The PDK used here is ASAP7 with modified .lib files: the timing, capacitance and power values were changed, while the .lef, .gds and wire RC files are unchanged. All results below are for the modified .lib, and differ from what the original PDK gives.

### config.mk
export PLATFORM = asap7
export DESIGN_NAME = bus_rsp_mux
export DESIGN_NICKNAME = d
export VERILOG_FILES = /design/src/rtl/bus_pkg.sv /design/src/rtl/bus_onehot_enc.sv /design/src/rtl/bus_rsp_mux.sv
export SDC_FILE = /design/constraint.sdc
export NUM_CORES = 1
export LEC_CHECK = 0
export BUFFER_PORTS_ARGS = -buffer_cell BUFx3_ASAP7_75t_R
export CAP_MARGIN = 10
export CELL_PAD_IN_SITES_DETAIL_PLACEMENT = 2
export CELL_PAD_IN_SITES_GLOBAL_PLACEMENT = 2
export CORE_ASPECT_RATIO = 0.5
export CORE_MARGIN = 0.5
export CORE_UTILIZATION = 28
export CORNER = WC
export DETAILED_ROUTE_END_ITERATION = 12
export GPL_ROUTABILITY_DRIVEN = 0
export PLACE_DENSITY_LB_ADDON = 0.1
export SETUP_SLACK_MARGIN = 40.0
export SLEW_MARGIN = 25
export SYNTH_ARGS = -nofsm -noshare
export SYNTH_HDL_FRONTEND = slang
export SYNTH_SLANG_ARGS = --single-unit
export WC_NLDM_LIB_FILES = /design/modified/asap7sc7p5t_AO_RVT_SS_nldm_211120.lib /design/modified/asap7sc7p5t_INVBUF_RVT_SS_nldm_220122.lib /design/modified/asap7sc7p5t_OA_RVT_SS_nldm_211120.lib /design/modified/asap7sc7p5t_SIMPLE_RVT_SS_nldm_211120.lib /design/modified/asap7sc7p5t_SEQ_RVT_SS_nldm_220123.lib
### constraint.sdc
# times in ps, capacitances in fF
create_clock -name clk_i -period 850 [get_ports clk_i]
set_clock_uncertainty 15 [all_clocks]
set_input_delay 85 -clock clk_i [delete_from_list [all_inputs] [get_ports clk_i]]
set_output_delay 85 -clock clk_i [all_outputs]
set_load 5 [all_outputs]
### src/rtl/bus_pkg.sv
// Shared types for the system-bus read-response path.
package bus_pkg;

  typedef enum logic {
    IDLE = 1'b0,
    WAIT = 1'b1
  } state_e;

  typedef enum logic [1:0] {
    ERR_NONE    = 2'b00,
    ERR_NOSEL   = 2'b01,
    ERR_MULTI   = 2'b10,
    ERR_TIMEOUT = 2'b11
  } err_code_e;

endpackage

### src/rtl/bus_onehot_enc.sv
// Combinational chip-select encoder: slave index plus none/multi-select flags.
module bus_onehot_enc #(
  parameter int N     = 8,
  parameter int IDX_W = $clog2(N)
) (
  input  logic [N-1:0]     cs_i,
  output logic [IDX_W-1:0] index_o,
  output logic             any_o,
  output logic             multi_o
);

  // OR-ing the indices of all set bits is exact when the vector is one-hot,
  // which is the only case in which the index is used.
  always_comb begin
    index_o = '0;
    for (int k = 0; k < N; k++) begin
      if (cs_i[k]) begin
        index_o = index_o | IDX_W'(k);
      end
    end
  end

  assign any_o   = |cs_i;
  assign multi_o = |(cs_i & (cs_i - N'(1)));

endmodule

### src/rtl/bus_rsp_mux.sv
// Registered read-response multiplexer: latches the selected slave on a request,
// waits for its ready under a watchdog, and returns data or an error code.
//
//   state | meaning
//   ------+--------------------------------------------------------------
//   IDLE  | no access in flight; m_req_i sampled, decode errors answered
//   WAIT  | waiting for s_rdy_i[sel_q] or watchdog expiry
module bus_rsp_mux
  import bus_pkg::*;
#(
  parameter int NUM_SLAVES     = 8,
  parameter int DATA_BUS_WIDTH = 32,
  parameter int TIMEOUT_CYCLES = 255
) (
  input  logic                               clk_i,
  input  logic                               rst_n_i,
  input  logic                               m_req_i,
  input  logic [NUM_SLAVES-1:0]              s_cs_i,
  input  logic [NUM_SLAVES*DATA_BUS_WIDTH-1:0] s_rd_data_i,
  input  logic [NUM_SLAVES-1:0]              s_rdy_i,
  output logic [DATA_BUS_WIDTH-1:0]          m_rd_data_o,
  output logic                               m_rdy_o,
  output logic                               m_err_o,
  output logic [1:0]                         err_code_o,
  output logic                               busy_o
);

  localparam int SEL_W = $clog2(NUM_SLAVES);
  localparam int CNT_W = (TIMEOUT_CYCLES > 0) ? $clog2(TIMEOUT_CYCLES + 1) : 1;
  localparam bit TO_EN = (TIMEOUT_CYCLES != 0);
  localparam logic [CNT_W-1:0] CNT_LAST = TO_EN ? CNT_W'(TIMEOUT_CYCLES - 1) : '0;
  localparam logic [CNT_W-1:0] CNT_MAX  = '1;

  state_e                    state_q, state_d;
  logic [SEL_W-1:0]          sel_q, sel_d;
  logic [CNT_W-1:0]          cnt_q, cnt_d;
  logic [DATA_BUS_WIDTH-1:0] data_q, data_d;
  logic                      rdy_q, rdy_d;
  logic                      err_q, err_d;
  err_code_e                 code_q, code_d;
  logic                      busy_q, busy_d;

  logic [SEL_W-1:0]          cs_idx;
  logic                      cs_any;
  logic                      cs_multi;
  logic                      rdy_sel;
  logic [DATA_BUS_WIDTH-1:0] data_sel;

  bus_onehot_enc #(
    .N     (NUM_SLAVES),
    .IDX_W (SEL_W)
  ) u_cs_enc (
    .cs_i    (s_cs_i),
    .index_o (cs_idx),
    .any_o   (cs_any),
    .multi_o (cs_multi)
  );

  always_comb begin
    rdy_sel  = 1'b0;
    data_sel = '0;
    for (int k = 0; k < NUM_SLAVES; k++) begin
      if (sel_q == SEL_W'(k)) begin
        rdy_sel  = s_rdy_i[k];
        data_sel = s_rd_data_i[k*DATA_BUS_WIDTH +: DATA_BUS_WIDTH];
      end
    end
  end

  always_comb begin
    state_d = state_q;
    sel_d   = sel_q;
    cnt_d   = cnt_q;
    data_d  = data_q;
    rdy_d   = 1'b0;
    err_d   = 1'b0;
    code_d  = ERR_NONE;
    case (state_q)
      IDLE: begin
        if (m_req_i) begin
          if (!cs_any || cs_multi) begin
            rdy_d  = 1'b1;
            err_d  = 1'b1;
            code_d = cs_any ? ERR_MULTI : ERR_NOSEL;
            data_d = '0;
          end else begin
            sel_d   = cs_idx;
            cnt_d   = '0;
            state_d = WAIT;
          end
        end
      end
      WAIT: begin
        // Ready is checked first so it wins over a coincident timeout.
        if (rdy_sel) begin
          data_d  = data_sel;
          rdy_d   = 1'b1;
          state_d = IDLE;
        end else if (TO_EN && (cnt_q == CNT_LAST)) begin
          data_d  = '0;
          rdy_d   = 1'b1;
          err_d   = 1'b1;
          code_d  = ERR_TIMEOUT;
          state_d = IDLE;
        end else if (cnt_q != CNT_MAX) begin
          cnt_d = cnt_q + CNT_W'(1);
        end
      end
      default: state_d = IDLE;
    endcase
    busy_d = (state_d == WAIT);
  end

  always_ff @(posedge clk_i or negedge rst_n_i) begin
    if (!rst_n_i) begin
      state_q <= IDLE;
      sel_q   <= '0;
      cnt_q   <= '0;
      data_q  <= '0;
      rdy_q   <= 1'b0;
      err_q   <= 1'b0;
      code_q  <= ERR_NONE;
      busy_q  <= 1'b0;
    end else begin
      state_q <= state_d;
      sel_q   <= sel_d;
      cnt_q   <= cnt_d;
      data_q  <= data_d;
      rdy_q   <= rdy_d;
      err_q   <= err_d;
      code_q  <= code_d;
      busy_q  <= busy_d;
    end
  end

  assign m_rd_data_o = data_q;
  assign m_rdy_o     = rdy_q;
  assign m_err_o     = err_q;
  assign err_code_o  = code_q;
  assign busy_o      = busy_q;

endmodule

### asap7_excerpts/config.mk
# Excerpt of asap7/config.mk
# The design's config.mk overrides what is set with ?=.
export DONT_USE_CELLS          = *x1p*_ASAP7* *xp*_ASAP7*
export DONT_USE_CELLS          += SDF* ICG*
export IO_PLACER_H             ?= M4
export IO_PLACER_V             ?= M5
export MIN_ROUTING_LAYER       ?= M2
export MIN_CLK_ROUTING_LAYER   ?= M4
export MAX_ROUTING_LAYER       ?= M7
### asap7_excerpts/tech.lef
# Excerpt of asap7/lef/asap7_tech_1x_201209.lef
LAYER M2
  TYPE ROUTING ;
  DIRECTION HORIZONTAL ;
  WIDTH 0.018 ;
  PITCH 0.045 0.036 ;
END M2
LAYER M3
  TYPE ROUTING ;
  DIRECTION VERTICAL ;
  PITCH 0.036 ;
  WIDTH 0.018 ;
END M3
LAYER M4
  TYPE ROUTING ;
  DIRECTION HORIZONTAL ;
  PITCH 0.048 ;
  WIDTH 0.024 ;
END M4
LAYER M5
  TYPE ROUTING ;
  DIRECTION VERTICAL ;
  PITCH 0.048 ;
  WIDTH 0.024 ;
END M5
LAYER M6
  TYPE ROUTING ;
  DIRECTION HORIZONTAL ;
  PITCH 0.064 ;
  WIDTH 0.032 ;
END M6
LAYER M7
  TYPE ROUTING ;
  DIRECTION VERTICAL ;
  PITCH 0.064 ;
  WIDTH 0.032 ;
  TYPE ROUTING ;
  DIRECTION VERTICAL ;
END M7
# Excerpt of asap7/lef/asap7sc7p5t_28_R_1x_220121a.lef
SITE asap7sc7p5t
  CLASS CORE ;
  SIZE 0.054 BY 0.270 ;
END asap7sc7p5t
### asap7_excerpts/setRC.tcl
# Excerpt of asap7/setRC.tcl
# Resistance in kohm and capacitance in fF, per um of wire. Final timing uses extracted values instead.
set_layer_rc -layer M2 -resistance 4.62311E-02 -capacitance 1.84542E-01
set_layer_rc -layer M3 -resistance 3.63251E-02 -capacitance 1.53955E-01
set_layer_rc -layer M4 -resistance 2.03083E-02 -capacitance 1.89434E-01
set_layer_rc -layer M5 -resistance 1.93005E-02 -capacitance 1.71593E-01
set_layer_rc -layer M6 -resistance 1.18619E-02 -capacitance 1.76146E-01
set_layer_rc -layer M7 -resistance 1.25311E-02 -capacitance 1.47030E-01
set_wire_rc -signal -resistance 3.23151E-02 -capacitance 1.73323E-01
set_wire_rc -clock -resistance 5.13971E-02 -capacitance 1.44549E-01
### asap7_excerpts/modified/cells.lib
/* modified .lib (not the original values) */
/* An excerpt, not the whole library; the values are the modified ones that the flow read. Cells:
   for some kinds of gate, the type with the most total area after synthesis (run 1). It also covers
   part of the worst setup path after synthesis (run 1). Delay tables are given for some arcs of
   that path, cut to the rows and columns near its slews and loads. Where several tables fit an
   arc's edges, the slowest sets its delay; tables that set no delay on this path are left out. The
   other tables are samples, cut to their first index points. All files have the units and
   conditions of the first. Other cells, attributes and tables are omitted. */
/* /design/modified/asap7sc7p5t_AO_RVT_SS_nldm_211120.lib (modified) */
library (asap7sc7p5t_AO_RVT_SS_nldm_211120) {
  delay_model : table_lookup;
  capacitive_load_unit (1,ff);
  leakage_power_unit : "1pW";
  time_unit : "1ps";
  voltage_unit : "1V";
  nom_voltage : 0.63;
  lu_table_template (delay_template_7x7_x1) {
    variable_1 : input_net_transition;
    variable_2 : total_output_net_capacitance;
  }
  power_lut_template (power_template_7x7_x1) {
    variable_1 : input_transition_time;
    variable_2 : total_output_net_capacitance;
  }
  cell (AO221x1_ASAP7_75t_R) {
    area : 0.1458;
    leakage_power () {
      value : 1645.81;
    }
    pin (Y) {
      direction : output;
      function : "(A1 * A2) + (B1 * B2) + (C)";
      max_capacitance : 46.08;
      internal_power () {
        related_pin : "C";
        when : "(!A1 * !A2 * !B1 * !B2)";
        rise_power (power_template_7x7_x1) {
          index_1 ("5, 10, 20");
          index_2 ("0.72, 1.44, 2.88");
          values ( \
            "0.0852181, 0.0881584, 0.0907938", \
            "0.0838648, 0.0868782, 0.0896127", \
            "0.0807357, 0.0832668, 0.0859311" \
          );
        }
      }
    }
    pin (A1) {
      direction : input;
      capacitance : 0.36721;
      rise_capacitance : 0.364828;
      fall_capacitance : 0.36721;
    }
    pin (A2) {
      direction : input;
      capacitance : 0.339921;
      rise_capacitance : 0.339158;
      fall_capacitance : 0.339921;
    }
    pin (B1) {
      direction : input;
      capacitance : 0.406271;
      rise_capacitance : 0.406178;
      fall_capacitance : 0.406271;
    }
    pin (B2) {
      direction : input;
      capacitance : 0.378891;
      rise_capacitance : 0.378891;
      fall_capacitance : 0.375455;
    }
    pin (C) {
      direction : input;
      capacitance : 0.376232;
      rise_capacitance : 0.372712;
      fall_capacitance : 0.376232;
    }
  }
  cell (AO31x2_ASAP7_75t_R) {
    area : 0.23328;
    pin (Y) {
      direction : output;
      function : "(A1 * A2 * A3) + (B)";
      max_capacitance : 92.16;
      timing () {
        related_pin : "A2";
        timing_sense : positive_unate;
        timing_type : combinational;
        cell_fall (delay_template_7x7_x1) {
          index_1 ("80, 160");
          index_2 ("1.44, 2.88, 5.76");
          values ( \
            "43.6162, 48.4913, 56.6137", \
            "52.3198, 57.5949, 66.1141" \
          );
        }
      }
    }
    pin (A1) {
      direction : input;
      capacitance : 0.860874;
      rise_capacitance : 0.853633;
      fall_capacitance : 0.860874;
    }
    pin (A2) {
      direction : input;
      capacitance : 0.799857;
      rise_capacitance : 0.799857;
      fall_capacitance : 0.797887;
    }
    pin (A3) {
      direction : input;
      capacitance : 0.792021;
      rise_capacitance : 0.792021;
      fall_capacitance : 0.788136;
    }
    pin (B) {
      direction : input;
      capacitance : 0.721745;
      rise_capacitance : 0.721745;
      fall_capacitance : 0.721392;
    }
  }
}
/* /design/modified/asap7sc7p5t_INVBUF_RVT_SS_nldm_220122.lib (modified) */
library (asap7sc7p5t_INVBUF_RVT_SS_nldm_211120) {
  lu_table_template (delay_template_7x7_x1) {
    variable_1 : input_net_transition;
    variable_2 : total_output_net_capacitance;
  }
  power_lut_template (power_template_7x7_x1) {
    variable_1 : input_transition_time;
    variable_2 : total_output_net_capacitance;
  }
  cell (BUFx6f_ASAP7_75t_R) {
    area : 0.1458;
    leakage_power () {
      value : 8486.57;
    }
    pin (Y) {
      direction : output;
      function : "A";
      max_capacitance : 184.32;
      timing () {
        related_pin : "A";
        timing_sense : positive_unate;
        timing_type : combinational;
        cell_fall (delay_template_7x7_x1) {
          index_1 ("5, 10, 20, 40, 80, 160");
          index_2 ("2.88, 5.76");
          values ( \
            "28.8247, 32.9844", \
            "31.1499, 35.231", \
            "35.4341, 39.5968", \
            "43.8972, 48.0883", \
            "56.3595, 60.8657", \
            "72.7993, 77.7781" \
          );
        }
      }
      internal_power () {
        related_pin : "A";
        rise_power (power_template_7x7_x1) {
          index_1 ("5, 10");
          index_2 ("2.88, 5.76, 11.52");
          values ( \
            "0.346198, 0.360932, 0.374706", \
            "0.342144, 0.35658, 0.37053" \
          );
        }
      }
    }
    pin (A) {
      direction : input;
      capacitance : 0.962546;
      rise_capacitance : 0.962546;
      fall_capacitance : 0.961497;
    }
  }
  cell (INVx1_ASAP7_75t_R) {
    area : 0.04374;
    leakage_power () {
      value : 855.661;
    }
    pin (Y) {
      direction : output;
      function : "!A";
      max_capacitance : 46.08;
      timing () {
        related_pin : "A";
        timing_sense : negative_unate;
        timing_type : combinational;
        cell_rise (delay_template_7x7_x1) {
          index_1 ("40, 80");
          index_2 ("0.72, 1.44, 2.88");
          values ( \
            "27.8314, 37.0202, 50.93", \
            "36.8873, 49.6821, 68.8951" \
          );
        }
      }
    }
    pin (A) {
      direction : input;
      capacitance : 0.532465;
      rise_capacitance : 0.532465;
      fall_capacitance : 0.531863;
    }
  }
}
/* /design/modified/asap7sc7p5t_OA_RVT_SS_nldm_211120.lib (modified) */
library (asap7sc7p5t_OA_RVT_SS_nldm_211120) {
  lu_table_template (delay_template_7x7_x1) {
    variable_1 : input_net_transition;
    variable_2 : total_output_net_capacitance;
  }
  cell (OA211x2_ASAP7_75t_R) {
    area : 0.11664;
    pin (Y) {
      direction : output;
      function : "(A1 * B * C) + (A2 * B * C)";
      max_capacitance : 92.16;
      timing () {
        related_pin : "B";
        timing_sense : positive_unate;
        timing_type : combinational;
        when : "(A1 * !A2 * C)";
        cell_fall (delay_template_7x7_x1) {
          index_1 ("10, 20, 40");
          index_2 ("1.44, 2.88, 5.76, 11.52");
          values ( \
            "82.8197, 92.6507, 108.082, 133.431", \
            "87.7691, 97.6085, 113.051, 138.36", \
            "98.5794, 108.401, 123.803, 149.161" \
          );
        }
      }
    }
    pin (A1) {
      direction : input;
      capacitance : 0.37559;
      rise_capacitance : 0.373545;
      fall_capacitance : 0.37559;
    }
    pin (A2) {
      direction : input;
      capacitance : 0.399564;
      rise_capacitance : 0.399564;
      fall_capacitance : 0.399191;
    }
    pin (B) {
      direction : input;
      capacitance : 0.302902;
      rise_capacitance : 0.302902;
      fall_capacitance : 0.298746;
    }
    pin (C) {
      direction : input;
      capacitance : 0.311379;
      rise_capacitance : 0.311379;
      fall_capacitance : 0.305663;
    }
  }
  cell (OAI21x1_ASAP7_75t_R) {
    area : 0.11664;
    leakage_power () {
      value : 2329.24;
    }
    pin (Y) {
      direction : output;
      function : "(!A1 * !A2) + (!B)";
      max_capacitance : 46.08;
    }
    pin (A1) {
      direction : input;
      capacitance : 0.853439;
      rise_capacitance : 0.853439;
      fall_capacitance : 0.845338;
    }
    pin (A2) {
      direction : input;
      capacitance : 0.725725;
      rise_capacitance : 0.725725;
      fall_capacitance : 0.724174;
    }
    pin (B) {
      direction : input;
      capacitance : 0.969075;
      rise_capacitance : 0.968311;
      fall_capacitance : 0.969075;
    }
  }
}
/* /design/modified/asap7sc7p5t_SIMPLE_RVT_SS_nldm_211120.lib (modified) */
library (asap7sc7p5t_SIMPLE_RVT_SS_nldm_211120) {
  lu_table_template (delay_template_7x7_x1) {
    variable_1 : input_net_transition;
    variable_2 : total_output_net_capacitance;
  }
  cell (AND2x2_ASAP7_75t_R) {
    area : 0.08748;
    leakage_power () {
      value : 2958.58;
    }
    pin (Y) {
      direction : output;
      function : "(A * B)";
      max_capacitance : 92.16;
    }
    pin (A) {
      direction : input;
      capacitance : 0.322197;
      rise_capacitance : 0.322197;
      fall_capacitance : 0.314751;
    }
    pin (B) {
      direction : input;
      capacitance : 0.353079;
      rise_capacitance : 0.352719;
      fall_capacitance : 0.353079;
    }
  }
  cell (AND4x1_ASAP7_75t_R) {
    area : 0.10206;
    pin (Y) {
      direction : output;
      function : "(A * B * C * D)";
      max_capacitance : 46.08;
      timing () {
        related_pin : "B";
        timing_sense : positive_unate;
        timing_type : combinational;
        cell_rise (delay_template_7x7_x1) {
          index_1 ("20, 40, 80");
          index_2 ("0.72, 1.44");
          values ( \
            "63.7261, 73.1559", \
            "70.5766, 79.7894", \
            "82.3178, 91.8835" \
          );
        }
      }
    }
    pin (A) {
      direction : input;
      capacitance : 0.398204;
      rise_capacitance : 0.39773;
      fall_capacitance : 0.398204;
    }
    pin (B) {
      direction : input;
      capacitance : 0.367878;
      rise_capacitance : 0.367878;
      fall_capacitance : 0.361535;
    }
    pin (C) {
      direction : input;
      capacitance : 0.365262;
      rise_capacitance : 0.365262;
      fall_capacitance : 0.357817;
    }
    pin (D) {
      direction : input;
      capacitance : 0.379066;
      rise_capacitance : 0.379066;
      fall_capacitance : 0.370657;
    }
  }
  cell (NAND2x1_ASAP7_75t_R) {
    area : 0.08748;
    leakage_power () {
      value : 2223.38;
    }
    pin (Y) {
      direction : output;
      function : "(!A) + (!B)";
      max_capacitance : 46.08;
      timing () {
        related_pin : "A";
        timing_sense : negative_unate;
        timing_type : combinational;
        cell_rise (delay_template_7x7_x1) {
          index_1 ("5, 10, 20");
          index_2 ("0.72, 1.44, 2.88");
          values ( \
            "25.0597, 33.0058, 48.5631", \
            "27.8123, 35.8266, 51.4485", \
            "33.7349, 41.7005, 57.323" \
          );
        }
      }
    }
    pin (A) {
      direction : input;
      capacitance : 0.971144;
      rise_capacitance : 0.971144;
      fall_capacitance : 0.937041;
    }
    pin (B) {
      direction : input;
      capacitance : 0.970666;
      rise_capacitance : 0.97057;
      fall_capacitance : 0.970666;
    }
  }
  cell (NOR2x1_ASAP7_75t_R) {
    area : 0.08748;
    leakage_power () {
      value : 2907.94;
    }
    pin (Y) {
      direction : output;
      function : "(!A * !B)";
      max_capacitance : 46.08;
      timing () {
        related_pin : "A";
        timing_sense : negative_unate;
        timing_type : combinational;
        cell_rise (delay_template_7x7_x1) {
          index_1 ("5, 10, 20");
          index_2 ("0.72, 1.44");
          values ( \
            "14.2236, 18.9667", \
            "15.8883, 20.6666", \
            "18.7702, 23.5842" \
          );
        }
      }
    }
    pin (A) {
      direction : input;
      capacitance : 0.864989;
      rise_capacitance : 0.840045;
      fall_capacitance : 0.864989;
    }
    pin (B) {
      direction : input;
      capacitance : 0.879202;
      rise_capacitance : 0.879202;
      fall_capacitance : 0.877617;
    }
  }
  cell (OR3x1_ASAP7_75t_R) {
    area : 0.08748;
    leakage_power () {
      value : 2331.38;
    }
    pin (Y) {
      direction : output;
      function : "(A) + (B) + (C)";
      max_capacitance : 46.08;
      timing () {
        related_pin : "A";
        timing_sense : positive_unate;
        timing_type : combinational;
        cell_rise (delay_template_7x7_x1) {
          index_1 ("5, 10");
          index_2 ("0.72, 1.44");
          values ( \
            "19.2508, 24.1277", \
            "20.996, 25.8969" \
          );
        }
      }
    }
    pin (A) {
      direction : input;
      capacitance : 0.439343;
      rise_capacitance : 0.439343;
      fall_capacitance : 0.438751;
    }
    pin (B) {
      direction : input;
      capacitance : 0.408722;
      rise_capacitance : 0.403447;
      fall_capacitance : 0.408722;
    }
    pin (C) {
      direction : input;
      capacitance : 0.409139;
      rise_capacitance : 0.401992;
      fall_capacitance : 0.409139;
    }
  }
  cell (TIEHIx1_ASAP7_75t_R) {
    area : 0.04374;
    leakage_power () {
      value : 1.55736;
    }
    pin (H) {
      direction : output;
      function : "1";
    }
  }
}
/* /design/modified/asap7sc7p5t_SEQ_RVT_SS_nldm_220123.lib (modified) */
library (asap7sc7p5t_SEQ_RVT_SS_nldm_220123) {
  lu_table_template (delay_template_7x7) {
    variable_1 : input_net_transition;
    variable_2 : total_output_net_capacitance;
  }
  power_lut_template (passive_power_template_7x1) {
    variable_1 : input_transition_time;
  }
  cell (DFFASRHQNx1_ASAP7_75t_R) {
    area : 0.37908;
    leakage_power () {
      value : 4204.61;
    }
    pin (QN) {
      direction : output;
      function : "IQN";
      max_capacitance : 46.08;
      timing () {
        related_pin : "CLK";
        timing_sense : non_unate;
        timing_type : rising_edge;
        cell_fall (delay_template_7x7) {
          index_1 ("5, 10");
          index_2 ("2.88, 5.76");
          values ( \
            "116.361, 139.377", \
            "118.44, 141.44" \
          );
        }
      }
    }
    pin (CLK) {
      direction : input;
      capacitance : 0.364545;
      rise_capacitance : 0.364545;
      fall_capacitance : 0.364053;
      internal_power () {
        when : "(!D * !RESETN * !SETN * !QN)";
        rise_power (passive_power_template_7x1) {
          index_1 ("5, 10");
          values ( \
            "0.18255, 0.181199" \
          );
        }
      }
    }
    pin (D) {
      direction : input;
      capacitance : 0.443361;
      rise_capacitance : 0.443361;
      fall_capacitance : 0.438222;
    }
    pin (RESETN) {
      direction : input;
      capacitance : 0.591381;
      rise_capacitance : 0.591381;
      fall_capacitance : 0.588895;
    }
    pin (SETN) {
      direction : input;
      capacitance : 0.862184;
      rise_capacitance : 0.862184;
      fall_capacitance : 0.861756;
    }
    ff (IQN,IQNN) {
      clear : "!SETN";
      clocked_on : "CLK";
      next_state : "!D";
      preset : "!RESETN";
    }
  }
}
The following results are with the modified .lib, not the original.
# Use of the excerpt's cells after synthesis (run 1)
# synth_cell_usage
cell_type	count	total_area_um2
DFFASRHQNx1	48	18.196
AO221x1	64	9.331
BUFx6f	32	4.666
AND2x2	40	3.499
INVx1	46	2.012
NOR2x1	11	0.962
OR3x1	9	0.787
OAI21x1	4	0.467
NAND2x1	5	0.437
AND4x1	4	0.408
AO31x2	1	0.233
OA211x2	2	0.233
TIEHIx1	1	0.044
types not in the excerpt (22)	191	22.482
total	458	63.758

# Cell delays on the worst setup path before layout (run 1)
# Ideal clock, no wire load.
# synth_launch
path_kind	reg2reg
launch_clk_at_ps	0.0
# synth_arcs
cell_type	arc	edges	in_slew_ps	fanout	load_cap_fF	cell_delay_ps	t_out_ps
DFFASRHQNx1	CLK to QN	rise to fall	0.0	7	3.17	116.6	116.6
INVx1	A to Y	fall to rise	70.4	5	1.88	52.1	168.7
AND4x1	B to Y	rise to rise	62.9	1	0.76	77.8	246.5
AOI211x1	C to Y	rise to fall	35.6	3	3.75	36.9	283.4
AO31x2	A2 to Y	fall to fall	87.0	4	1.40	44.2	327.6
OA211x2	B to Y	fall to fall	15.8	6	3.84	100.7	428.3
BUFx6f	A to Y	fall to fall	55.9	10	4.44	51.2	479.5
AO22x2	A2 to Y	fall to fall	20.3	1	0.96	41.2	520.7
BUFx6f	A to Y	fall to fall	17.3	1	0.44	30.8	551.5
# synth_path_end
arrival_ps	551.5
t_required_ps	822.7
path_slack_ps	271.2

The following results are with the modified .lib, not the original.
==> results.md, run 1 <==
- Slew HR: 34.8%
- Footprint of the multi-input gates: 35.9 µm²
- CTS tree: built
- # rows: 39
- TNS Setup: 0 ps
- ANT nets after route: 0
- Clock Tree Root: BUFx8
- Syn Std Cell Area: 63.8 µm²
- FILL cells: 1420
- #FFs+latches synth: 48
- Area share of the largest cell type after synthesis: between 20 and 30%
- WL final: 2.40 mm
- Clk slew on worst S/H paths: around 30 ps
- Tmin final: 708 ps
- Syn Area/Cell: 0.139 µm²
- Worst Max-Slew Pin Slew: approximately 210 ps
- Post-CTS Setup Bufs: 0
- Htree depth: 2
- Register area share after synthesis: ~29%
- Fin area: 90.6 µm²
- Max Freq: 1.41 GHz
- Clock insertion delay at the later pin of the skew report: between 80 and 90 ps
- Horiz. Die Dim: 22.3 µm
- Share of layout cells above drive strength 1: 59.8%
- Antenna cells: 0
- Largest stage delay, worst path: 159 ps
- Initial core utilization: 28.5%
- DR pass1 iterations: 4
- M3 usage: 19.8%
- Tot GR Track Use: 11.0%
- Vias after detailed routing: 6532
- Gr busiest metal: M2
- First-pass GRT wire length: 3.52 mm
- Commonest non-fill, non-tap cell in the layout: BUFx3
- Final setup violation count: 0
- PostCTS Resize Cnt: 0
- Worst Setup Slack post-DPL: ~130 ps
- Drt drc: 0
- Post-synth cell types: 35
- WP data required: 894 ps
- Most frequent cells in the layout: 322 x BUFx3, 64 x AO221x1, 48 x DFFASRHQNx1, 48 x TIEHIx1, 46 x INVx1
- Period utilisation layout: 83.3%
- Pleak: 1470 nW
- CP max stage cell: DFFASRHQNx1
- Hold WS: approximately 4.0 ps
- VDD IR max: 0.000689 V
- Area after DPL: slightly below 90 µm²
- Buffers on Ports: 311
- Synth Warn #: 1
- Setup Crit Path Kind: reg -> reg
- Die Y: 11.7 µm
- Detailed Route Iter0 Violations: between 200 and 300
- RSZ-0062 raised after global routing: no
- Worst-path cell chain: AND2x2 > AO21x1 > AOI211x1 > AO31x2 > OA211x2 > BUFx3 > AO22x2
- Pwr Total: 0.215 mW
- M2 Use GR: about a quarter
- Arrival time at the worst endpoint: 752 ps
- Critical-path maximum fanout: 17
- Pins over their slew limit: 0
- Area of the die: approximately 260 µm²
- Yosys top cell by area: DFFASRHQNx1
- Io pins: roughly 310
- Critical Path Sink Type: flip-flop
- Max_cap viols: 0
- DP HPWL: 1.94 mm
- Hold Vio Cnt, Final: 0
- Final WS setup: 142 ps
- Core area: 224 µm²
- WL/cell: between 2 and 3 µm
- Post-Syn Instances: 458
- Area contributors post-synth: DFFASRHQNx1 29%, AO221x1 15%, AO222x2 8.8%, BUFx6f 7.3%, AO22x2 6.6%
- Sink Count: 48
- Grt ovf: 0
- FF/Latch Area: 18.2 µm²
- Clock Tree Buf Depth: 2
- M4 Use GR: 3.97%
- Num CTS Buffers: 5
- Number of vias per cell: about 7.7
- Fin nets: approximately 1000
- Status: finished, final reports clean
- Hold Crit Class: in -> async
- Critical Path Start Type: flip-flop
- Vias in the first global route: 6619
- CTS Hold Buffers Added: 1
- Layout area overhead: 42.1%
- Largest net degree at the start of global routing: 41
- Pwr/cell area: 2370 nW/µm²
[critical path: cells and delay by family (launching register included)]
kind                   cells  cell delay [ps]
AND/OR/NAND/NOR            1               84
AO/OA/AOI/OAI              5              319
buffers and inverters      1               95
flip-flops                 1              159
[sequential cells by signal, summed over array words and instances (netlist names)]
name and count:
m_rdy_o 1, busy_o 1, err_code_o 2, sel_q 3, m_rd_data_o 32, m_err_o 1
cnt_q 8
[cell families after synthesis]
group | Yosys count | synth area share, %
flip-flops | 48 | 28.5
AND/OR/NAND/NOR | 97 | 14.2
other | 1 | 0.0686
buffers and inverters | 119 | 15.1
AO/OA/AOI/OAI | 193 | 42.1
[synth_stat cells (all sizes together)]
cell type / instances
DFFASRHQN: 48
BUF: 71
OA31: 2
AOI21: 4
OR2: 7
TIEHI: 1
AO222: 32
OR3: 9
NOR2: 11
AOI22: 3
AO31: 1
AO22: 34
INV: 48
AND2: 40
AO211: 2
AO32: 1
AND5: 1
OR4: 8
AO21: 37
OA21: 4
AO221: 64
OAI21: 4
OA211: 2
AND3: 8
NAND2: 5
NAND3: 1
AOI211: 3
AND4: 4
OR5: 3
[final timing paths]
check | startpoint | to | slack [ps] | cells after the start
setup / recovery | sel_q[2] | m_rd_data_o[18] | 142 | 7
hold / removal | rst_n_i | cnt_q[4] | 4 | 2
setup reg to reg | sel_q[2] | m_rd_data_o[18] | 142 | 7
hold reg to reg | cnt_q[4] | cnt_q[4] | 98 | 1
max in group asynchronous | rst_n_i | m_rd_data_o[1] | 656 | 3
min in group clk_i | m_req_i | err_code_o[0] | 22 | 2
[routing by layer]
metal,share of wire (%),vias to the layer above,routed length [µm]
M1,-,2344,-
M2,38,3429,903
M3,42,476,1010
M4,8.6,283,206
M5,12,0,283
M6,0,0,0
M7,0,-,0
[final cells by class]
type	instances	area share, %
Tap cell	78	2.51
Clock buffer	6	1.16
Tie cell	48	2.32
Sequential cell	48	20.1
Inverter	48	2.37
Timing Repair Buffer	327	31.8
Clock inverter	2	0.177
Multi-Input combinational cell	290	39.6
[metrics by stage]
stage                     std cells  utilization [%]
final                           847             40.4
after CTS                       845             40.3
after global routing            847             40.4
after floorplan                 505                -
after global placement          834             39.6
after detailed placement        836             39.7
[report_power, final]
group / internal (mW) / total (mW) / switching, mW
Clock: 0.0172 / 0.0332 / 0.0160
Sequential: 0.0376 / 0.0466 / 0.00893
Combinational: 0.0805 / 0.135 / 0.0535
No activity file was read; power rests on OpenSTA's default activity.
==> inputs of run 2 (changes only) <==
--- a/config.mk
+++ b/config.mk
@@ -11,7 +11,7 @@
 export CELL_PAD_IN_SITES_GLOBAL_PLACEMENT = 2
 export CORE_ASPECT_RATIO = 0.5
 export CORE_MARGIN = 0.5
-export CORE_UTILIZATION = 28
+export CORE_UTILIZATION = 26
 export CORNER = WC
 export DETAILED_ROUTE_END_ITERATION = 12
 export GPL_ROUTABILITY_DRIVEN = 0
==> constraint.sdc (replaced) <==
# times in ps, capacitances in fF
create_clock -name clk_i -period 710 [get_ports clk_i]
set_clock_uncertainty 15 [all_clocks]
set_input_delay 71 -clock clk_i [delete_from_list [all_inputs] [get_ports clk_i]]
set_output_delay 71 -clock clk_i [all_outputs]
set_load 5 [all_outputs]
The following results are with the modified .lib, not the original.
==> results.md, run 2 (synthesis results as in run 1) <==
- WL final: 2.50 mm (+4.0%)
- Drt drc: 0 (unchanged)
- Worst-path cell chain: INVx3 > BUFx3 > AND3x1 > BUFx3 > AO221x1 > AO221x1 > AO22x2
- Worst Setup Slack post-DPL: 71.3 ps (-60.4 ps)
- Num CTS Buffers: 5 (unchanged)
- Clock Tree Root: BUFx8
- Post-CTS Setup Bufs: 0 (unchanged)
- Hold Crit Depth: 2
- Setup Crit Path Kind: reg -> reg
- Hold Path End: err_code_o[0]
- VDD IR max: 0.000749 V (+8.8%)
- Most frequent cells in the layout: 323 x BUFx3, 64 x AO221x1, 48 x DFFASRHQNx1, 48 x TIEHIx1, 46 x INVx1
- Area after DPL: 89.9 µm² (+0.98%)
- Buffers on Ports: 311 (unchanged)
- Final WS setup: 72.2 ps (-69.3 ps)
- Tot GR Track Use: 10.7% (-0.28 points)
- TNS Setup: 0 ps (unchanged)
- Hold Crit Class: in -> reg
- Clock Tree Buf Depth: 2 (unchanged)
- CP bufs+invs: 3 (+2)
- Arrival time at the worst endpoint: 681 ps (-71 ps)
- Final setup violation count: 0 (unchanged)
- Worst Max-Slew Pin Slew: 165 ps (-43.7 ps)
- Max_cap viols: 0 (unchanged)
- WP data required: 753 ps (-140 ps)
- DR pass1 iterations: 4 (unchanged)
- Horiz. Die Dim: 23.1 µm (+3.6%)
- Pins over their slew limit: 0 (unchanged)
- R2r setup slk: 72 ps (-69 ps)
- Critical-path maximum fanout: 33 (+16)
- Tmin final: 638 ps (-70.7 ps)
- WL/cell: 2.92 µm (+3.1%)
- Critical Path Start Type: flip-flop
- Max Freq: 1.57 GHz (+11%)
- CP max stage cell: DFFASRHQNx1
- First-pass GRT wire length: 3.69 mm (+5.0%)
- Htree depth: 2 (unchanged)
- PostCTS Resize Cnt: 0 (unchanged)
- Initial core utilization: 26.7% (-1.7 points)
- Largest net degree at the start of global routing: 34 (-17%)
- Clk slew on worst S/H paths: 29 ps (about the same)
- Grt ovf: 0 (unchanged)
- CTS Hold Buffers Added: 3 (+2)
- Min-delay src: m_req_i
- DP HPWL: 2.01 mm (+3.8%)
- Hold Vio Cnt, Final: 0 (unchanged)
- Share of layout cells above drive strength 1: 60.1% (+0.31 points)
- Launching point of the worst reg2reg path: sel_q[2]
- Status: finished, final reports clean
- CTS tree: built
- Fin area: 91.5 µm² (+1.0%)
- Critical Path Sink Type: flip-flop
- Number of vias per cell: 7.76 (+0.67%)
- Slew HR: 48.5% (+14 points)
- Hold WS: 6.28 ps (+2.24 ps)
- Largest stage delay, worst path: 138 ps (-21 ps)
- Detailed Route Iter0 Violations: 259 (-1.9%)
- Die Y: 12.1 µm (+3.5%)
- Family with the most delay on the worst path: buffers and inverters
- Io pins: 312 (unchanged)
- Max reg flops: 32 (unchanged)
- Core area: 239 µm² (+6.5%)
- Pleak: 1500 nW (+2.4%)
- RSZ-0062 raised after global routing: no
- Area of the die: 279 µm² (+7.2%)
- Vias in the first global route: 6748 (+1.9%)
- Vias after detailed routing: 6638 (+1.6%)
- # rows: 40 (+2.6%)
- Pwr/cell area: 2890 nW/µm² (+22%)
- ANT nets after route: 0 (unchanged)
- Commonest non-fill, non-tap cell in the layout: BUFx3
- Period utilisation layout: 89.8% (+6.5 points)
- FILL cells: 1477 (+4.0%)
- Antenna cells: 0 (unchanged)
- Reg2reg end: m_rd_data_o[22]
- Layout area overhead: 43.5%
- Sink Count: 48 (unchanged)
- Fin nets: 1049 (+0.58%)
- R2R cell count: 7 (unchanged)
- Clock insertion delay at the later pin of the skew report: 88 ps (about the same)
==> run 2: area by class of cell <==
| class | count | area (µm²) | share of cell area [%] |
|---|---|---|---|
| well taps | 80 | 2.33 | 2.55 |
| repair buffers | 333 | 29.5 | 32.2 |
| multi-input cells | 290 | 35.9 | 39.2 |
| inverters | 48 | 2.14 | 2.34 |
| flip-flops and latches | 48 | 18.2 | 19.9 |
| clock buffers | 8 | 1.39 | 1.51 |
| tie cells | 48 | 2.10 | 2.29 |
==> run 2: worst max path at each step <==
stage,start,to,cells past startpoint
6_report,sel_q[2],m_rd_data_o[22],7
5_1_grt,sel_q[2],m_rd_data_o[22],7
4_1_cts,sel_q[2],m_rd_data_o[22],7
3_5_place_dp,sel_q[2],m_rd_data_o[22],7
3_3_place_gp,sel_q[2],m_rd_data_o[22],7
2_1_floorplan,sel_q[1],m_rd_data_o[0],8
==> run 2: where the power goes <==
part / leakage, nW / internal [mW] / switching (mW)
clock: 39.6 / 0.0256 / 0.0196
combinational: 1360 / 0.0975 / 0.0656
sequential: 98.8 / 0.0450 / 0.00948
==> run 2: layer usage <==
| metal | up-vias | routed length [µm] | GRT usage, % |
|---|---|---|---|
| M3 | 502 | 1010 | 18.3 |
| M7 | - | 0 | 0 |
| M2 | 3488 | 938 | 23.3 |
| M4 | 292 | 188 | 3.28 |
| M1 | 2356 | - | - |
| M5 | 0 | 363 | 8.58 |
| M6 | 0 | 0 | 0 |
==> run 2: through the flow <==
stage          total power, mW  util (%)  instances
3_3_place_gp             0.217      37.3        838
6_report                 0.264      38.4        855
2_1_floorplan            0.175         -        505
4_1_cts                  0.266      38.4        855
5_1_grt                  0.278      38.4        855
3_5_place_dp             0.220      37.7        844
